$ cat config.mk
export PLATFORM = ihp-sg13g2
export DESIGN_NAME = spi_master
export DESIGN_NICKNAME = d
export VERILOG_FILES = /design/src/rtl/spi_master.sv
export SDC_FILE = /design/constraint.sdc
export NUM_CORES = 1
export LEC_CHECK = 0
export ABC_AREA = 1
export BUFFER_PORTS_ARGS = -buffer_cell sg13g2_buf_1
export CAP_MARGIN = 5
export CORE_MARGIN = 35
export CORE_UTILIZATION = 51
export CTS_BUF_LIST = sg13g2_buf_8
export CTS_CLUSTER_DIAMETER = 60
export DETAILED_ROUTE_END_ITERATION = 16
export PLACE_DENSITY_LB_ADDON = 0.12
export SYNTH_ARGS = -nofsm -noshare
export SYNTH_HDL_FRONTEND = slang
export SYNTH_SLANG_ARGS = --single-unit
$ cat constraint.sdc
create_clock -name clk -period 0.8 [get_ports clk]
set_input_delay 0.04 -clock clk [delete_from_list [all_inputs] [get_ports clk]]
set_output_delay 0.04 -clock clk [all_outputs]
set_load 0.05 [all_outputs]
$ cat src/rtl/spi_master.sv
`timescale 1ns/1ps
`default_nettype none
// +--------------------------------------------------------------------------+
// | spi_master: transmit-only SPI master, SCLK idle low, MSB first           |
// | Revision: 1.0                                                            |
// +--------------------------------------------------------------------------+
module spi_master #(
  parameter int DATA_WIDTH  = 16,
  parameter int HALF_PERIOD = 1
) (
  input  logic                  clk,
  input  logic                  rst_n,
  input  logic                  start,
  input  logic [DATA_WIDTH-1:0] data_in,
  output logic                  DIN,
  output logic                  SCLK,
  output logic                  busy
);

  localparam int PH_W = (HALF_PERIOD > 1) ? $clog2(HALF_PERIOD) : 1;
  localparam int BC_W = $clog2(DATA_WIDTH);
  localparam logic [PH_W-1:0] PH_LAST = PH_W'(HALF_PERIOD - 1);
  localparam logic [BC_W-1:0] BC_LAST = BC_W'(DATA_WIDTH - 1);

  typedef enum logic [1:0] {
    S_IDLE = 2'd0,
    S_LOW  = 2'd1,
    S_HIGH = 2'd2
  } state_e;

  state_e                  state_q, state_d;
  logic [PH_W-1:0]         phase_q, phase_d;
  logic [BC_W-1:0]         bit_cnt_q, bit_cnt_d;
  logic [DATA_WIDTH-1:0]   shreg_q, shreg_d;
  logic                    sclk_q, sclk_d;
  logic                    din_q, din_d;
  logic                    busy_q, busy_d;

  always_comb begin
    state_d   = state_q;
    phase_d   = phase_q;
    bit_cnt_d = bit_cnt_q;
    shreg_d   = shreg_q;
    sclk_d    = sclk_q;
    din_d     = din_q;
    busy_d    = busy_q;
    case (state_q)
      S_IDLE: begin
        if (start) begin
          shreg_d   = data_in;
          din_d     = data_in[DATA_WIDTH-1];
          busy_d    = 1'b1;
          sclk_d    = 1'b0;
          bit_cnt_d = '0;
          phase_d   = '0;
          state_d   = S_LOW;
        end
      end
      S_LOW: begin
        if (phase_q == PH_LAST) begin
          phase_d = '0;
          sclk_d  = 1'b1;
          state_d = S_HIGH;
        end else begin
          phase_d = phase_q + 1'b1;
        end
      end
      S_HIGH: begin
        if (phase_q == PH_LAST) begin
          phase_d = '0;
          sclk_d  = 1'b0;
          if (bit_cnt_q == BC_LAST) begin
            // Last bit done: SCLK and busy drop together so the host can release CS.
            din_d   = 1'b0;
            busy_d  = 1'b0;
            shreg_d = '0;
            state_d = S_IDLE;
          end else begin
            shreg_d   = {shreg_q[DATA_WIDTH-2:0], 1'b0};
            din_d     = shreg_q[DATA_WIDTH-2];
            bit_cnt_d = bit_cnt_q + 1'b1;
            state_d   = S_LOW;
          end
        end else begin
          phase_d = phase_q + 1'b1;
        end
      end
      default: begin
        state_d = S_IDLE;
        sclk_d  = 1'b0;
        din_d   = 1'b0;
        busy_d  = 1'b0;
      end
    endcase
  end

  always_ff @(posedge clk or negedge rst_n) begin
    if (!rst_n) begin
      state_q   <= S_IDLE;
      phase_q   <= '0;
      bit_cnt_q <= '0;
      shreg_q   <= '0;
      sclk_q    <= 1'b0;
      din_q     <= 1'b0;
      busy_q    <= 1'b0;
    end else begin
      state_q   <= state_d;
      phase_q   <= phase_d;
      bit_cnt_q <= bit_cnt_d;
      shreg_q   <= shreg_d;
      sclk_q    <= sclk_d;
      din_q     <= din_d;
      busy_q    <= busy_d;
    end
  end

  assign DIN  = din_q;
  assign SCLK = sclk_q;
  assign busy = busy_q;

endmodule
`default_nettype wire

==> results by group, run 1 <==
Status
  – Status: finished with violations
  – Failing checks: setup timing

Worst setup path
  – Crit. End Element: flop
  – Critical path arrival: 0.86 ns
  – Crit path max fanout: 6
  – Reg2Reg Setup Slack: -0.04 ns
  – Worst reg2reg path depth: 6
  – FF-to-FF End: shreg_q[2]
  – Worst EP required: 0.83 ns
  – Worst setup path category: reg2reg
  – Origin of the critical flop-to-flop path: SCLK
  – Startpoint Class: flop

Timing
  – Max-fanout violation count: 0
  – Relative slew slack: 91.0%
  – Final setup fails: 19
  – Post-Route Skew: 0.00396 ns
  – Min Tclk post-route: 0.836 ns
  – Hold slack: 0.0675 ns
  – Maximum clock frequency: 1200 MHz
  – Final WS setup: -0.0357 ns
  – Slew Viols, Final: 0
  – Final Hold Viols: 0
  – Worst Tran Pin Value: 0.225 ns
  – RSZ-0062 raised after global routing: yes
  – Crit share post-route: 104%

Place
  – Detailed Place HPWL: 3.17 mm
  – IO buf count: 21
  – Dpl cells: 158
  – Placed inst area: 0.00230 mm²
  – Worst slack, placed: -0.00868 ns
  – Placer congestion estimate: 0.493

Cells and area
  – Seq. cell area: 0.00113 mm²
  – Final std cells w/o fill: 177
  – Most frequent cells in the layout: buf_1, a21oi_1, dfrbpq_1, nand3_1, buf_8
  – Share of cells above drive strength 1: 32.8%
  – Area occupied by multi-input gates: 869 µm²
  – P&R area growth vs syn: 34.5%
  – Fin util: 76.3%
  – Fin nets: 195
  – Diodes inserted: 0
  – Commonest non-fill, non-tap cell in the layout: buf_1
  – # fillers: 152
  – Final Cell Area: 0.00272 mm²

Floorplan
  – Core Box Area: 0.00357 mm²
  – Initial Util: 56.7%
  – I/O pin total: 22
  – Vert. Die Dim: 133 µm
  – Tap cell instance count: 0
  – Die W: 133 µm
  – Cell Rows: 15
  – Die area: 0.0177 mm²

CTS
  – H-tree depth: 2
  – Clock-pin transition on the worst setup and hold timing paths: 0.03 ns
  – Clock Tree Root: buf_8
  – Max Buffers Root-to-Sink: 2
  – Clk sinks: 23
  – Worst skew pair latency: 0.14 ns
  – TritonCTS Buffers: 5
  – CTS tree: built

Power and ir drop
  – Pwr/cell area: 1730 mW/mm²
  – Peak VDD IR: 16.2 mV
  – Pleak: 75.1 nW

Logic synthesis
  – Gate Count Post-Synth: 124
  – Synth top area cells: dfrbpq_1, a21oi_1, nand3_1, nor2_1, nand2_1
  – Synth unique cells: 18
  – Yosys warning count: 1
  – Top-area cell type share of the netlist area: 55.7%
  – Post-synthesis sequential area ratio: 55.7%
  – Syn avg cell area: 16.3 µm²
  – Flops & latches, synth: 23
  – Largest area contributor in the netlist: dfrbpq_1
  – Cell area after synthesis: 0.00202 mm²
  – Synth Net Count: 143

Route
  – Via Count: 1012
  – DR vias/cell: 5.72
  – DRT iter0 DRCs: 94
  – DR pass1 iterations: 4
  – Post-route ant nets: 0
  – DRC viols: 0
  – Post-DR wirelength/cell: 24.5 µm
  – WL final: 4.33 mm

Flow run
  – Maxcap violations: 0

Worst hold path
  – Hold Path Origin: data_in[0]
  – Hold Path Depth: 3
  – Hold endpoint: shreg_q[0]
  – Type of the worst min-delay path: in2reg

Global routing
  – Vias in the first global route: 1014
  – Largest net degree at the start of global routing: 9
  – First-pass GRT wire length: 6.23 mm
  – Initial antenna violation count: 0
  – Grt ovf: 0
  – GRT Total Usage: 3.12%
[synth_stat cells (all sizes together)]
library cell	count
nand3b	1
nand2	11
nand2b	3
a21oi	33
buf	6
dfrbpq	23
nand3	16
nor2b	1
nor2	20
o21ai	3
inv	7
[report_power, final]
group          internal, W  switching (W)  total, W
clock network     0.000472       0.000290  0.000762
logic             0.000652       0.000753   0.00141
registers          0.00230       0.000236   0.00254
total              0.00343        0.00128   0.00471
[logic make-up (layout without fill, tap and decap cells)]
group | after synthesis | after routing | synth area share (%)
AO/OA/AOI/OAI | 36 | 36 | 16.1
flip-flops | 23 | 23 | 55.7
AND/OR/NAND/NOR | 52 | 52 | 21.6
buffers and inverters | 13 | 66 | 6.55
[critical path, stage by stage (launching register included)]
cell,delay (ns)
dfrbpq_2,0.20
o21ai_1,0.12
buf_2,0.15
inv_4,0.06
buf_8,0.09
nor2_2,0.07
a21oi_2,0.04
[sequential cells by signal, summed over array words and instances (netlist names)]
name	cells
DIN	1
SCLK	1
bit_cnt_q	4
busy	1
shreg_q	15
state_q	1
[worst max-delay path by stage]
stage	from	to	slack [ns]	cells after the start
4_1_cts	SCLK	DIN	-0.001	5
3_5_place_dp	state_q[0]	shreg_q[14]	-0.009	6
5_1_grt	SCLK	shreg_q[11]	-0.07	6
6_report	SCLK	shreg_q[2]	-0.04	6
3_3_place_gp	SCLK	shreg_q[14]	0.003	5
2_1_floorplan	SCLK	DIN	-0.06	5
[stage by stage]
step,power (W),setup TNS (ns)
detailed placement,0.00358,-0.0102
finish,0.00471,-0.367
global placement,0.00353,0
CTS,0.00435,-0.00139
floorplan,0.00325,-0.662
global route,0.00493,-1.05
[cell type report]
cell class	count	share of cell area [%]
inverters	7	1.87
multi-input cells	88	31.9
clock buffers	5	4.33
flip-flops and latches	23	41.6
repair buffers	51	19.7
clock inverters	3	0.600
[per-layer routing]
metal,part of all wire [%],track usage [%],wire (µm),up-vias
Metal3,45,5.62,1950,12
Metal5,0,0,0,-
Metal1,-,-,-,546
Metal2,54,6.80,2330,454
Metal4,1.1,0.176,48,0
[what timing repair did]
| item | 4_1_cts | 5_1_grt |
|---|---|---|
| cloned | 0 | 0 |
| hold buffers | 0 | 0 |
| pin swaps | 1 | 14 |
| setup buffers | 0 | 11 |
| setup endpoints to repair | 9 | 21 |
| resized for setup | 3 | 37 |
No activity file was read; power rests on OpenSTA's default activity.
==> inputs of run 2 (changes only) <==
- CORE_UTILIZATION: 51 -> 49
- CTS_BUF_LIST: sg13g2_buf_8 -> unset
- SKIP_CTS_REPAIR_TIMING: unset -> 1
==> results by group, run 2 (synthesized netlist as in run 1, its figures left out) <==
Worst setup path
  – Crit path max fanout: 7
  – Worst EP required: 0.89 ns
  – Critical Path, Cell by Cell: o21ai_1, buf_2, inv_4, buf_8, nor2_2, a21oi_1
  – Critical-path top delay cell: dfrbpq_2
  – Startpoint Class: flop
  – Crit-path max cell delay: 0.21 ns
  – Crit. End Element: flop
  – Worst setup path category: reg2reg
  – Critical path arrival: 0.89 ns

Power and ir drop
  – Pleak: 94.1 nW
  – Final Power: 0.00425 W
  – Peak VDD IR: 8.29 mV
  – Pwr/cell area: 1650 mW/mm²

Timing
  – Min Tclk post-route: 0.800 ns
  – Relative slew slack: 90.4%
  – Hold slack: 0.00634 ns
  – Crit share post-route: 100%
  – Final setup fails: 1
  – Final Hold Viols: 0
  – Slew Viols, Final: 0
  – Post-Route Skew: 0.00566 ns
  – RSZ-0062 raised after global routing: yes
  – Final WS setup: -0.000385 ns
  – Setup_tns: -0.000385 ns
  – Maximum clock frequency: 1250 MHz
  – Max-fanout violation count: 0
  – Worst Tran Pin Value: 0.240 ns

Global routing
  – Initial antenna violation count: 0
  – Largest net degree at the start of global routing: 9
  – Vias in the first global route: 1013
  – First-pass GRT wire length: 6.15 mm
  – Grt ovf: 0
  – GRT Total Usage: 3.09%

CTS
  – Clock Tree Root: buf_2
  – Max Buffers Root-to-Sink: 2
  – Worst skew pair latency: 0.20 ns
  – CTS tree: built
  – Clk sinks: 23
  – TritonCTS Buffers: 5
  – Clock-pin transition on the worst setup and hold timing paths: 0.07 ns
  – H-tree depth: 2

Place
  – IO buf count: 21
  – Detailed Place HPWL: 3.21 mm
  – Placer congestion estimate: 0.500
  – Placed inst area: 0.00232 mm²

Cells and area
  – Largest Register: shreg_q
  – P&R area growth vs syn: 27.2%
  – # fillers: 202
  – Share of cells above drive strength 1: 30.1%
  – Most frequent cells in the layout: buf_1, a21oi_1, dfrbpq_1, nand3_1, nor2_2
  – Seq. cell area: 0.00113 mm²
  – Max FFs per register: 15
  – Final Cell Area: 0.00257 mm²
  – Commonest non-fill, non-tap cell in the layout: buf_1
  – Largest regs: shreg_q (15), bit_cnt_q (4)
  – Diodes inserted: 0
  – Fin nets: 191
  – Area occupied by multi-input gates: 858 µm²

Status
  – Status: finished with violations
  – Failing checks: setup timing

Route
  – DRT iter0 DRCs: 43
  – WL final: 4.19 mm
  – Post-DR wirelength/cell: 24.2 µm
  – DRC viols: 0
  – DR vias/cell: 5.77
  – Via Count: 999
  – Post-route ant nets: 0
  – DR pass1 iterations: 4

Floorplan
  – Tap cell instance count: 0
  – Core Box Area: 0.00386 mm²
  – Vert. Die Dim: 134 µm
  – Cell Rows: 16
  – I/O pin total: 22
  – Initial Util: 52.4%
  – Die W: 134 µm
  – Die area: 0.0180 mm²

Worst hold path
  – Type of the worst min-delay path: in2reg

Flow run
  – Maxcap violations: 0
## run 2: worst paths after layout
| path | slack, ns | cells after the start | start | end |
|---|---|---|---|---|
| worst max-delay path | -0.0004 | 6 | SCLK | shreg_q[10] |
| worst min-delay path | 0.006 | 3 | data_in[0] | shreg_q[0] |
| worst max register to register | -0.0004 | 6 | SCLK | shreg_q[10] |
| worst min register to register | 0.29 | 2 | state_q[0] | SCLK |
| max in group asynchronous | 0.42 | 2 | rst_n | shreg_q[9] |
| min in group asynchronous | 0.07 | 1 | rst_n | busy |
## run 2: area by class of cell
cell class	count	area share (%)
clock buffers	7	2.33
clock inverters	1	0.212
inverters	7	1.97
multi-input cells	88	33.4
flip-flops and latches	23	44.0
repair buffers	47	18.1
## run 2: worst max-delay path: cells and delay by family (launching register included)
family,cells,cell delay [ns]
buffers and inverters,3,0.30
AND/OR/NAND/NOR,1,0.05
flip-flops,1,0.21
AO/OA/AOI/OAI,2,0.13
## run 2: power by group
group	internal (W)	total (W)	switching, W
Clock	0.000157	0.000404	0.000248
Combinational	0.000609	0.00132	0.000715
Sequential	0.00229	0.00252	0.000238
## run 2: routing by layer
layer,global-route usage [%],vias to the layer above,wire [µm]
Metal1,-,537,-
Metal2,7.01,452,2210
Metal3,5.51,10,1940
Metal4,0,0,43
Metal5,0,-,0
## run 2: stage by stage
step / cells / utilization (%) / setup slack (ns)
2_1_floorplan: 124 / - / -0.0643
6_report: 173 / 66.6 / -0.000385
3_3_place_gp: 159 / 60.0 / 0.0258
4_1_cts: 167 / 61.7 / -0.0395
5_1_grt: 173 / 66.6 / -0.0501
3_5_place_dp: 159 / 60.0 / -0.0180
==> inputs of run 3 (changes only) <==
- CTS_CLUSTER_DIAMETER: 60 -> 80
- SETUP_SLACK_MARGIN: unset -> 0.2
==> results by group, run 3 (synthesized netlist as in run 1, its figures left out) <==
Route
  – Via Count: 977
  – DR vias/cell: 5.55
  – Post-DR wirelength/cell: 24.2 µm
  – WL final: 4.27 mm
  – Post-route ant nets: 0
  – DRC viols: 0
  – DR pass1 iterations: 4
  – DRT iter0 DRCs: 42

Cells and area
  – # fillers: 206
  – Diodes inserted: 0
  – Commonest non-fill, non-tap cell in the layout: buf_1
  – Largest Register: shreg_q
  – Fin nets: 194
  – Most frequent cells in the layout: buf_1, a21oi_1, dfrbpq_1, buf_2, nand3_1
  – P&R area growth vs syn: 27.4%
  – Largest regs: shreg_q (15), bit_cnt_q (4)
  – Final std cells w/o fill: 176
  – Share of cells above drive strength 1: 31.8%
  – Max FFs per register: 15

Power and ir drop
  – Clk pwr share: 9.5%
  – Internal power: 0.00306 W
  – Sw frac: 28.2%
  – Sequential Power Share: 59.2%
  – Pwr/cell area: 1650 mW/mm²
  – Combinational share of power: 31.3%
  – Switching power: 0.00120 W
  – Peak VDD IR: 9.49 mV
  – Pleak: 93.3 nW

Place
  – Dpl cells: 160
  – Placer congestion estimate: 0.500
  – Detailed Place HPWL: 3.18 mm
  – IO buf count: 21

Worst setup path
  – Crit. End Element: flop
  – Critical path arrival: 0.94 ns
  – Crit path max fanout: 6
  – Worst EP required: 0.89 ns
  – Worst setup path category: reg2reg
  – Startpoint Class: flop

Timing
  – Final setup fails: 11
  – Slew Viols, Final: 0
  – Max-fanout violation count: 0
  – Final Hold Viols: 0
  – Relative slew slack: 92.9%
  – Setup_tns: -0.150 ns
  – Maximum clock frequency: 1180 MHz
  – Final WS setup: -0.0499 ns
  – Worst Tran Pin Value: 0.179 ns
  – RSZ-0062 raised after global routing: yes
  – Hold slack: 0.0276 ns
  – Post-Route Skew: 0.0113 ns
  – Min Tclk post-route: 0.850 ns
  – Crit share post-route: 106%

Global routing
  – GRT Total Usage: 3.16%
  – Largest net degree at the start of global routing: 9
  – Initial antenna violation count: 0
  – Grt ovf: 0
  – Vias in the first global route: 960
  – First-pass GRT wire length: 6.08 mm

Floorplan
  – Die area: 0.0180 mm²
  – Die W: 134 µm
  – Vert. Die Dim: 134 µm
  – I/O pin total: 22
  – Initial Util: 52.4%
  – Core Box Area: 0.00386 mm²
  – Cell Rows: 16
  – Tap cell instance count: 0

CTS
  – H-tree depth: 2
  – Clock-pin transition on the worst setup and hold timing paths: 0.07 ns
  – Max Buffers Root-to-Sink: 2
  – Worst skew pair latency: 0.21 ns
  – CTS tree: built
  – Clock Tree Root: buf_2
  – Clk sinks: 23
  – TritonCTS Buffers: 5

Worst hold path
  – Type of the worst min-delay path: in2reg

Status
  – Failing checks: setup timing
  – Status: finished with violations

Flow run
  – Maxcap violations: 0
==> run 3: cell count changes in the layout (fill, tap and decap cells not counted), moves of 2 or more <==
cell,delta
nand2_2,-2
buf_4,+3
buf_1,-4
buf_8,-3
nand2_1,+2
buf_2,+6
==> run 3: cell type report <==
cell class | instances | area [µm²] | area share, %
inverters | 7 | 50.8 | 1.97
clock inverters | 1 | 5.44 | 0.211
repair buffers | 50 | 481 | 18.6
flip-flops and latches | 23 | 1130 | 44.0
clock buffers | 7 | 59.9 | 2.32
multi-input cells | 88 | 847 | 32.9
==> run 3: per-layer routing <==
metal   wire, µm  GRT usage, %  up-vias
Metal1         -             -      541
Metal2      2310          7.79      416
Metal3      1860          5.11       20
Metal4        96             0        0
Metal5         0             0        -
==> run 3: worst max-delay path, stage by stage (launching register included) <==
cell,delay (ns)
dfrbpq_2,0.22
o21ai_1,0.12
buf_2,0.14
inv_4,0.05
buf_4,0.09
nor2_1,0.07
a21oi_1,0.05
==> run 3: final timing paths <==
| check | from | end | slack, ns | depth (start not counted) |
|---|---|---|---|---|
| max in group asynchronous | rst_n | state_q[0] | 0.51 | 2 |
| max | SCLK | shreg_q[3] | -0.05 | 6 |
| max reg2reg | SCLK | shreg_q[3] | -0.05 | 6 |
| min reg2reg | shreg_q[0] | shreg_q[0] | 0.30 | 2 |
| min in group asynchronous | rst_n | bit_cnt_q[2] | 0.07 | 1 |
| min | data_in[8] | shreg_q[8] | 0.03 | 3 |
==> run 3: power groups by stage <==
stage	sequential, W	clock (W)	combinational (W)
6_report	0.00252	0.000406	0.00134
2_1_floorplan	0.00257	0	0.000677
4_1_cts	0.00248	0.000417	0.00108
5_1_grt	0.00255	0.000457	0.00146
3_3_place_gp	0.00250	0	0.00104
3_5_place_dp	0.00251	0	0.00107
==> run 3: per-stage QoR <==
step	power [W]	util (%)	setup slack [ns]	area [µm²]
floorplan	0.00325	-	-0.0611	2060
detailed placement	0.00358	59.8	-0.0151	2310
global route	0.00447	66.8	-0.105	2580
global placement	0.00354	59.8	0.0123	2310
finish	0.00427	66.8	-0.0499	2580
CTS	0.00398	61.5	-0.0349	2380
